==> src/rtl/cpu_pkg.sv <==
// Shared definitions for the pipelined ARM-subset CPU: instruction field
// constants, the memory/writeback stage state type and its latency limits.
package cpu_pkg;

  // Instruction class field inst[27:25] value for single data transfers.
  localparam logic [2:0] INST_CLASS_LDST = 3'b010;

  // Load/store select bit: 1 = load, 0 = store.
  localparam int L_BIT = 20;

  // Program counter register index; a writeback here redirects fetch.
  localparam logic [3:0] PC_REG = 4'd15;

  // Longest supported memory read latency and the counter width that holds it.
  localparam int LOAD_LATENCY_MAX = 4;
  localparam int LAT_CNT_W        = 3;

  // Memory/writeback stage control states.
  typedef enum logic {
    IDLE      = 1'b0,
    LOAD_WAIT = 1'b1
  } mem_wb_state_e;

  // True when the instruction word is a single data transfer (LDR/STR).
  function automatic logic is_ldst(input logic [31:0] inst);
    return inst[27:25] == INST_CLASS_LDST;
  endfunction

endpackage

==> src/rtl/mem_wb_stage.sv <==
// Memory-access and writeback stage. Executes word loads/stores against a
// synchronous data memory, drives the register-file write port, and raises
// a fetch redirect plus pipeline flush whenever R15 is written back.
module mem_wb_stage
  import cpu_pkg::*;
#(
  parameter int LOAD_LATENCY = 1
) (
  input  logic        clk_i,
  input  logic        reset_i,
  input  logic        valid_i,
  input  logic [31:0] inst_i,
  input  logic [31:0] alu_data_i,
  input  logic [31:0] store_data_i,
  input  logic [3:0]  rd_addr_i,
  input  logic        do_write_i,
  input  logic [31:0] mem_rdata_i,
  output logic        stall_o,
  output logic [31:0] mem_addr_o,
  output logic [31:0] mem_wdata_o,
  output logic        mem_r_not_w_o,
  output logic        wb_en_o,
  output logic [3:0]  wb_addr_o,
  output logic [31:0] wb_data_o,
  output logic        pc_wb_o,
  output logic        flush_o
);

  // Reject unsupported latencies at elaboration time.
  if (LOAD_LATENCY < 1 || LOAD_LATENCY > LOAD_LATENCY_MAX) begin : g_bad_latency
    $error("mem_wb_stage: LOAD_LATENCY out of range");
  end

  localparam logic [LAT_CNT_W-1:0] LAT_INIT = LAT_CNT_W'(LOAD_LATENCY);

  mem_wb_state_e          state_reg, state_next;
  logic [LAT_CNT_W-1:0]   cnt_reg, cnt_next;
  logic [3:0]             ld_rd_reg;

  logic accept;
  logic inst_ldst;
  logic inst_load;
  logic do_alu_wb;
  logic do_store;
  logic do_load;
  logic load_done;

  // Only the class and L fields of the instruction matter to this stage.
  logic unused_inst_bits;
  assign unused_inst_bits = ^{inst_i[31:28], inst_i[24:21], inst_i[19:0]};

  // Execute must hold while a load is outstanding.
  assign stall_o = (state_reg == LOAD_WAIT);

  // Decode the accepted instruction into the three side-effect kinds.
  always_comb begin
    accept    = valid_i & (state_reg == IDLE);
    inst_ldst = is_ldst(inst_i);
    inst_load = inst_i[L_BIT];
    do_alu_wb = accept & do_write_i & ~inst_ldst;
    do_store  = accept & do_write_i & inst_ldst & ~inst_load;
    do_load   = accept & do_write_i & inst_ldst & inst_load;
    load_done = (state_reg == LOAD_WAIT) && (cnt_reg == LAT_CNT_W'(1));
  end

  // State register and latency down-counter.
  always_ff @(posedge clk_i) begin
    if (reset_i) begin
      state_reg <= IDLE;
      cnt_reg   <= '0;
    end else begin
      state_reg <= state_next;
      cnt_reg   <= cnt_next;
    end
  end

  // Next-state logic: a load parks the stage until the counter reaches 1.
  always_comb begin
    state_next = state_reg;
    cnt_next   = cnt_reg;
    case (state_reg)
      IDLE: begin
        if (do_load) begin
          state_next = LOAD_WAIT;
          cnt_next   = LAT_INIT;
        end
      end
      LOAD_WAIT: begin
        if (cnt_reg == LAT_CNT_W'(1)) begin
          state_next = IDLE;
          cnt_next   = '0;
        end else begin
          cnt_next = cnt_reg - LAT_CNT_W'(1);
        end
      end
      default: begin
        state_next = IDLE;
        cnt_next   = '0;
      end
    endcase
  end

  // Registered memory and writeback outputs; strobes default low every cycle
  // so each event is a single-cycle pulse. The address register is only
  // reloaded on a new access, which keeps it stable across the load wait.
  always_ff @(posedge clk_i) begin
    if (reset_i) begin
      mem_addr_o    <= '0;
      mem_wdata_o   <= '0;
      mem_r_not_w_o <= 1'b1;
      wb_en_o       <= 1'b0;
      wb_addr_o     <= '0;
      wb_data_o     <= '0;
      pc_wb_o       <= 1'b0;
      flush_o       <= 1'b0;
      ld_rd_reg     <= '0;
    end else begin
      wb_en_o       <= 1'b0;
      pc_wb_o       <= 1'b0;
      flush_o       <= 1'b0;
      mem_r_not_w_o <= 1'b1;
      if (do_alu_wb) begin
        wb_en_o   <= 1'b1;
        wb_addr_o <= rd_addr_i;
        wb_data_o <= alu_data_i;
        pc_wb_o   <= (rd_addr_i == PC_REG);
        flush_o   <= (rd_addr_i == PC_REG);
      end
      if (do_store) begin
        mem_addr_o    <= alu_data_i;
        mem_wdata_o   <= store_data_i;
        mem_r_not_w_o <= 1'b0;
      end
      if (do_load) begin
        mem_addr_o <= alu_data_i;
        ld_rd_reg  <= rd_addr_i;
      end
      if (load_done) begin
        wb_en_o   <= 1'b1;
        wb_addr_o <= ld_rd_reg;
        wb_data_o <= mem_rdata_i;
        pc_wb_o   <= (ld_rd_reg == PC_REG);
        flush_o   <= (ld_rd_reg == PC_REG);
      end
    end
  end

endmodule

==> config.mk <==
export PLATFORM = ihp-sg13g2
export DESIGN_NAME = mem_wb_stage
export DESIGN_NICKNAME = d
export VERILOG_FILES = /design/src/rtl/cpu_pkg.sv /design/src/rtl/mem_wb_stage.sv
export SDC_FILE = /design/constraint.sdc
export NUM_CORES = 1
export LEC_CHECK = 0
export ABC_AREA = 1
export BUFFER_PORTS_ARGS = -buffer_cell sg13g2_buf_4
export CAP_MARGIN = 40
export CORE_ASPECT_RATIO = 1.75
export CORE_MARGIN = 20
export CORE_UTILIZATION = 34
export CTS_BUF_LIST = sg13g2_buf_8
export DETAILED_ROUTE_END_ITERATION = 7
export GPL_ROUTABILITY_DRIVEN = 0
export HOLD_SLACK_MARGIN = 0.05
export PLACE_DENSITY = 0.63
export SLEW_MARGIN = 25
export SYNTH_ARGS = -nofsm -noshare
export SYNTH_HDL_FRONTEND = slang
export SYNTH_SLANG_ARGS = --single-unit
==> constraint.sdc <==
create_clock -name clk_i -period 1.72 [get_ports clk_i]
set_input_delay 0.43 -clock clk_i [delete_from_list [all_inputs] [get_ports clk_i]]
set_output_delay 0.43 -clock clk_i [all_outputs]
set_load 0.1 [all_outputs]
=== After elaboration in Yosys (flattened, before gate mapping) ===
Index checks and enable logic that the tools add are counted.

* Latch bits: 0
* Output and inout port bits: 105
* RAM bits: 0
* Logic and storage cells: 45
* Memories: 0
* Bits in read-only memories: 0
* Bits of input ports: 136
* Bits in registers: 111

* $add $sub $neg: 1
* Reduce and logical (&&, ||, !) cells: 3
* Equality and inequality tests: 5
* Bitwise logic cells: 9
* Divide/modulo/power cells: 0
* Mux-type cells: 17
* $mul: 0
* Shift operators: 0
* Magnitude comparators: 0

{| class="wikitable"
|+ Operator list
! operator !! number
|-
| 32-bit two-way mux || 4
|-
| 4-bit == test, second input constant || 2
|-
| 4-bit two-way mux || 2
|-
| 1-bit two-way mux || 7
|-
| 1-bit AND || 6
|-
| 3-bit two-way mux || 2
|-
| 3-bit one-hot mux with 2 select lines || 1
|-
| 2-bit nonzero test || 2
|-
| 3-bit by 1-bit == test with 1-bit output, second input constant || 1
|-
| 3-bit by 2-bit == test with 1-bit output, second input constant || 1
|-
| 1-bit NOT || 3
|-
| 3-bit by 1-bit subtractor with 3-bit output, second input constant || 1
|-
| 2-bit inequality test, second input constant || 1
|-
| 1-bit one-hot mux with 2 select lines || 1
|-
| 1-bit logical AND || 1
|}

=== Longest topological paths before layout ===
Gate-level depths: netlist (run 1).

* Word-level depth: 7
* Depth in mapped cells: 9
* Gate-level depth less buffers: 8

=== Worst setup path after synthesis (run 1) ===
Ideal clock, no wire load.

* Kind: register -> output
* From: register, netlist name flush_o
* To: output pc_wb_o
* Buffers on the path: 1
* Slack: 0.430 ns
* Cell stages (with the launch flop): 2
* Arrival: 0.860 ns
* Data required time: 1.290 ns
* Path through: dfrbpq_1 > buf_1

{| class="wikitable"
|+ RTL lines
! item !! line !! RTL
|-
| to (decl) || mem_wb_stage.sv:25 || <nowiki>output logic pc_wb_o,</nowiki>
|}

=== Worst setup path after layout (run 1) ===
* From: register cnt_reg[0]
* To: register wb_data_o[22]

* Longest elaborated chain between the ends: 3
* Elaborated cells between the ends (all ways): 4
* Those cells by class: eq/ne (1); mux (1); reduce/logical (2)

{| class="wikitable"
|+ Ends and longest elaborated chain
! item !! line !! RTL
|-
| from (decl) || mem_wb_stage.sv:37 || <nowiki>logic [LAT_CNT_W-1:0] cnt_reg, cnt_next;</nowiki>
|-
| from (signal assigned) || mem_wb_stage.sv:73 || <nowiki>cnt_reg <= cnt_next;</nowiki>
|-
| 3-bit by 1-bit == test with 1-bit output (*) || mem_wb_stage.sv:63 || <nowiki>load_done = (state_reg == LOAD_WAIT) && (cnt_reg == LAT_CNT_W'(1));</nowiki>
|-
| 1-bit logical AND (*) || mem_wb_stage.sv:63 ||
|-
| 32-bit two-way mux / 2-bit nonzero test (equally long branches) || n/a ||
|-
| to (signal assigned) || mem_wb_stage.sv:125 || <nowiki>wb_data_o <= alu_data_i;</nowiki>
|-
| to (signal assigned) || mem_wb_stage.sv:141 || <nowiki>wb_data_o <= mem_rdata_i;</nowiki>
|-
| to (decl) || mem_wb_stage.sv:24 || <nowiki>output logic [31:0] wb_data_o,</nowiki>
|}

Every way passes the cells marked *; elsewhere a longest branch is shown, timed or not.
A chain may end at the register's enable or synchronous reset.

==> flow_metrics.tcl, run 1 <==
set metrics [dict create \
    status "complete, but fails checks" \
    violations "max-fanout violations" \
    cp-start-kind "flop" \
    critPathMaxFanout 8 \
    yosys.cell_count.top_type "dfrbpq_1" \
    ant_nets 0 \
    setup-tns-final_ps 0 \
    diodes 0 \
    max_clock_freq_mhz 744 \
    tightest_slew_ps 374 \
    placed_area_mm2 0.0137 \
    synth_flop_cell "dfrbpq_1" \
    synth.avg_cell_area_um2 15.9 \
    cts_tree "built" \
    htree_levels 4 \
    fill_cells 1701 \
    crit_required_ps 1820 \
    fin_util_pct 50.3 \
    port_buffers 212 \
    slowest_stage "nand3_1" \
    cts_sinks 111 \
    fin_area_mm2 0.0141 \
    cellLeakagePower_nw 954 \
    yosysWarnings 1 \
    netlist_top_cells_count "111 x dfrbpq_1, 109 x a21oi_1, 90 x nand2_1, 74 x inv_1, 70 x o21ai_1" \
    synth_cells 621 \
    rsz0062_at_grt "false" \
    hp-class "reg -> reg" \
    ir_worst_vdd_v 0.0113 \
    fin_nets 1130 \
    slowest_delay_ps 230 \
    grt_pass1_wl_um 37300 \
    ctsHoldBuffers 0 \
    start_util_pct 35.1 \
    wl_per_cell_um 25.3 \
    multiInputGateArea_mm2 0.00335 \
    synth.yosys.seq_area_share_pct 55.2 \
    ys_ff_latch 111 \
    seqCellArea_mm2 0.00544 \
    path_cells "inv_2 > nor2_1 > nand3_1 > nand2_2 > buf_4 > buf_4 > nand2_1 > a21oi_1" \
    maxCapViolCount 0 \
    finalMaxSlewViolations 0 \
    viasPerCell 4.99 \
    drc 0 \
    cts_root_buf "buf_8" \
    area_delta_synth_final_pct 43.5 \
    drv_fanout 1 \
    synth.largest_area_cell "dfrbpq_1" \
    clock_latency_ps 230 \
    syn_area_mm2 0.00985 \
    core_area_mm2 0.0281 \
    track_usage_pct 7.70 \
    path_clk_slew_ps 30 \
    slew_headroom_pct 85.1 \
    clockBufferDepth 2 \
    die_area_mm2 0.0447 \
    grt_pass1_vias 5133 \
    drive_gt1_share_pct 26.7 \
    synthDominantCellAreaShare_pct 55.2 \
    row_count 58 \
    dr.pass1.iters 4 \
    final.period_utilization_pct 78.2 \
    ys_top_cells_by_area "dfrbpq_1 55%, a21oi_1 10%, nand2_1 6.6%, o21ai_1 6.4%, nand3_1 6.3%" \
    critPathKind "reg -> reg" \
    route.vias.total 4954 \
    arrival_ps 1450 \
    dieHeight_um 265 \
    io-pin-count 241 \
    overflow 0 \
    power_density_mw_per_mm2 397 \
    fin_worst_skew_ps 4.46 \
    grt_max_degree 17 \
    wirelength_um 25100 \
    top_regs "mem_addr_o (32), mem_wdata_o (32), wb_data_o (32)" \
    place_hpwl_um 20900 \
    cts_buffers 17 \
    drt_iter0_markers 186 \
    die_w_um 169 \
    setup_viol 0 \
    antenna_found_initial 0 \
    cts_resized 0 \
    min_period_ps 1340 \
    ys_types 24 \
    postCtsSetupRepairBufs 0 \
    num_tap_cells 0 \
    finalHoldViolCount 0 \
    end_kind "flop" \
    crit_top_cell "buf_4" \
]
-- layout make-up --
type	instances	share of cell area, %
tie cells	111	5.70
repair buffers	297	26.4
flip-flops and latches	111	38.5
clock inverters	1	0.0385
inverters	75	2.90
multi-input cells	381	23.7
clock buffers	17	2.84
-- metal layers --
metal | wire, um | vias up | global-route usage [%]
Metal2 | 12800 | 2148 | 18.7
Metal4 | 335 | 2 | 0
Metal3 | 12000 | 49 | 12.7
Metal5 | 3 | - | 0
Metal1 | - | 2755 | -
-- critical path, delay by kind of cell (launching register included) --
family                 cells  cell delay, ps
AND/OR/NAND/NOR            4             560
buffers and inverters      3             360
flip-flops                 1             210
AO/OA/AOI/OAI              1              70
-- report_power, final --
part           switching [W]  internal [W]
registers          0.0000237       0.00357
logic               0.000421      0.000242
clock network       0.000635      0.000724
total                0.00108       0.00454
-- worst paths after layout --
path | from | end | slack (ps) | depth (start not counted)
max | cnt_reg[0]$_SDFFE_PP0P_ | wb_data_o[22]$_SDFFE_PP0P_ | 380 | 8
max reg2reg | cnt_reg[0]$_SDFFE_PP0P_ | wb_data_o[22]$_SDFFE_PP0P_ | 380 | 8
min | mem_wdata_o[23]$_SDFFE_PP0P_ | mem_wdata_o[23]$_SDFFE_PP0P_ | 290 | 2
min reg2reg | mem_wdata_o[23]$_SDFFE_PP0P_ | mem_wdata_o[23]$_SDFFE_PP0P_ | 290 | 2
-- cells in the final DEF (no fill, tap or decap), drive strengths merged --
cell type	instances
dfrbpq	111
nand3b	2
tiehi	111
nor4	1
nand2b	4
nor3	5
nor2	8
and3	1
buf	314
nor2b	3
a21oi	109
inv	76
nand3	68
nand2	109
nand4	1
o21ai	70
-- stage by stage --
stage               worst slack [ps]  total power (W)  hold WS [ps]  std cells
global route                     233          0.00580           304        993
finish                           376          0.00562           287        993
floorplan                        430          0.00402           276        731
global placement                 132          0.00429           277        975
detailed placement               108          0.00430           280        975
CTS                              359          0.00567           291        993
-- kinds of logic (layout without fill, tap and decap cells) --
family                 after synthesis  in the layout  synth area share [%]
and+or+nand+nor                    202            202                  17.5
AOI/OAI and AO/OA                  179            179                  16.5
buffers and inverters              128            390                  10.7
DFF                                111            111                  55.2
other                                1            111                0.0737
No activity file was read; power rests on OpenSTA's default activity.
==> inputs of run 2 (changes only) <==
--- a/config.mk
+++ b/config.mk
@@ -5,7 +5,7 @@
 export SDC_FILE = /design/constraint.sdc
 export NUM_CORES = 1
 export LEC_CHECK = 0
-export ABC_AREA = 1
+export ABC_AREA = 0
 export BUFFER_PORTS_ARGS = -buffer_cell sg13g2_buf_4
 export CAP_MARGIN = 40
 export CORE_ASPECT_RATIO = 1.75
@@ -15,7 +15,7 @@
 export DETAILED_ROUTE_END_ITERATION = 7
 export GPL_ROUTABILITY_DRIVEN = 0
 export HOLD_SLACK_MARGIN = 0.05
-export PLACE_DENSITY = 0.63
+export PLACE_DENSITY = 0.64
 export SLEW_MARGIN = 25
 export SYNTH_ARGS = -nofsm -noshare
 export SYNTH_HDL_FRONTEND = slang
==> constraint.sdc (replaced) <==
create_clock -name clk_i -period 1.3 [get_ports clk_i]
set_input_delay 0.325 -clock clk_i [delete_from_list [all_inputs] [get_ports clk_i]]
set_output_delay 0.325 -clock clk_i [all_outputs]
set_load 0.1 [all_outputs]
==> flow_metrics.tcl, run 2 <==
set metrics [dict create \
    diodes 0 \
    track_usage_pct 7.75 \
    hp-class "in -> reg" \
    yosys.cell_count.top_type "nand2_1" \
    timing.critical_path.buf_inv 3 \
    overflow 0 \
    ctsHoldBuffers 0 \
    rsz0062_at_grt "false" \
    path_delay_family "buffers and inverters" \
    critPathMaxFanout 8 \
    wl_metal3_um 11200 \
    place_inst 889 \
    critPathKind "reg -> reg" \
    viasPerCell 5.01 \
    hold_depth 3 \
    drc 0 \
    finalHoldViolCount 0 \
    start_util_pct 34.8 \
    core_area_mm2 0.0270 \
    die_area_mm2 0.0431 \
    cp.depth 7 \
    cts_tree "built" \
    synth_cells 546 \
    slew_headroom_pct 88.8 \
    path_cells "nand3b_1 > buf_4 > a21oi_1 > buf_2 > buf_4 > a21oi_1 > a21oi_1" \
    ys_top_cells_by_area "dfrbpq_1 58%, nand2_1 11%, a21oi_1 11%, a21oi_2 4.5%, nand2_2 3.4%" \
    ir_worst_vdd_v 0.0105 \
    route.vias.total 4633 \
    fin_util_pct 52.0 \
    crit_required_ps 1410 \
    slowest_delay_ps 220 \
    synth.avg_cell_area_um2 17.2 \
    status "complete, but fails checks" \
    clockBufferDepth 2 \
    fin_nets 1048 \
    layout_commonest_cell "buf_4" \
    violations "max-fanout violations" \
    crit_top_cell "a21oi_1" \
    synth.largest_area_cell "dfrbpq_1" \
    yosysWarnings 1 \
    ys_ff_latch 111 \
    min_period_ps 1140 \
    drt_iter0_markers 158 \
    fin_area_mm2 0.0140 \
    ant_nets 0 \
    cts_sinks 111 \
    drive_gt1_share_pct 35.0 \
    tightest_slew_ps 280 \
    synth.yosys.seq_area_share_pct 57.8 \
    route.metal4.wl_um 129 \
    wl_per_cell_um 26.4 \
    arrival_ps 1250 \
    cts_root_buf "buf_8" \
    wirelength_um 24400 \
    area_delta_synth_final_pct 49.4 \
    dieHeight_um 260 \
    antenna_found_initial 0 \
    finalMaxSlewViolations 0 \
    fin_ws_ps 159 \
    grt_max_degree 17 \
    drv_fanout 1 \
    clock_latency_ps 240 \
    fill_cells 1594 \
    place_hpwl_um 20100 \
    max_clock_freq_mhz 877 \
    port_buffers 212 \
    placed_area_mm2 0.0135 \
    row_count 57 \
    num_tap_cells 0 \
    r2r_cells 7 \
    dr.pass1.iters 4 \
    cellLeakagePower_nw 896 \
    grt_pass1_vias 5046 \
    slowest_stage "dfrbpq_2" \
    cts_buffers 17 \
    fin_worst_skew_ps 3.31 \
    path_clk_slew_ps 40 \
    metal2_length_um 13100 \
    final.period_utilization_pct 87.7 \
    maxCapViolCount 0 \
    setup_viol 0 \
    top_regs "mem_addr_o (32), mem_wdata_o (32), wb_data_o (32)" \
    io-pin-count 241 \
    ys_types 28 \
    syn_area_mm2 0.00940 \
    die_w_um 166 \
    grt_pass1_wl_um 36600 \
    netlist_top_cells_count "140 x nand2_1, 111 x a21oi_1, 111 x dfrbpq_1, 34 x o21ai_1, 30 x buf_1" \
    synth_flop_cell "dfrbpq_1" \
    cp-start-kind "flop" \
    synthDominantCellAreaShare_pct 57.8 \
    place_ws_ps -9.75 \
    htree_levels 4 \
    fin_cells 925 \
    end_kind "flop" \
    layout_common_cells "217 x buf_4, 140 x nand2_1, 111 x a21oi_1, 111 x tiehi, 110 x dfrbpq_1" \
    power_density_mw_per_mm2 527 \
]
run 2: final timing paths:
| check | from | endpoint | slack (ps) |
|---|---|---|---|
| max reg2reg | stall_o$_SDFF_PP0_ | wb_data_o[20]$_SDFFE_PP0P_ | 160 |
| min | store_data_i[23] | mem_wdata_o[23]$_SDFFE_PP0P_ | 250 |
| max | stall_o$_SDFF_PP0_ | wb_data_o[20]$_SDFFE_PP0P_ | 160 |
| min reg2reg | wb_data_o[26]$_SDFFE_PP0P_ | wb_data_o[26]$_SDFFE_PP0P_ | 290 |
run 2: cell families (layout without fill, tap and decap cells):
| kind of cell | Yosys count | after routing | synth area share, % |
|---|---|---|---|
| buffers and inverters | 57 | 326 | 5.35 |
| XOR/XNOR | 1 | 1 | 0.154 |
| flip-flops | 111 | 111 | 57.8 |
| other | 1 | 111 | 0.0772 |
| AND/OR/NAND/NOR | 194 | 194 | 17.0 |
| AO/OA/AOI/OAI | 182 | 182 | 19.6 |
run 2: repair_timing:
item / in CTS / in global routing
setup buffers: 0 / 4
endpoints found under the setup margin: 0 / 8
gates resized for setup: 0 / 1
run 2: power breakdown:
part / total [W] / switching [W] / internal, W
Clock: 0.00189 / 0.000900 / 0.000991
Sequential: 0.00473 / 0.0000254 / 0.00470
Combinational: 0.000776 / 0.000476 / 0.000300
Total: 0.00740 / 0.00140 / 0.00600
run 2: worst min-delay path, delay by kind of cell:
| family | cells | cell delay (ps) |
|---|---|---|
| AOI/OAI and AO/OA | 1 | 40 |
| buffers and inverters | 1 | 60 |
| and+or+nand+nor | 1 | 30 |
run 2: routing by layer:
| layer | track usage, % | part of all wire, % | vias to the layer above |
|---|---|---|---|
| Metal5 | 0 | 0 | - |
| Metal2 | 19.1 | 53 | 2054 |
| Metal1 | - | - | 2550 |
| Metal4 | 0 | 0.53 | 0 |
| Metal3 | 12.6 | 46 | 29 |
run 2: final cells by class:
class / instances / area, um2 / share of cell area [%]
repair buffers: 286 / 3820 / 27.2
tie cells: 111 / 806 / 5.74
multi-input cells: 377 / 3450 / 24.6
clock buffers: 17 / 401 / 2.86
inverters: 8 / 43.5 / 0.310
clock inverters: 15 / 81.6 / 0.582
flip-flops and latches: 111 / 5440 / 38.7
run 2: stage by stage:
stage	total power, W	TNS, ps	hold slack [ps]
after floorplan	0.00519	-52.1	273
after global placement	0.00555	0	281
after detailed placement	0.00556	-9.75	285
after CTS	0.00748	0	223
after global routing	0.00764	0	217
final	0.00740	0	247
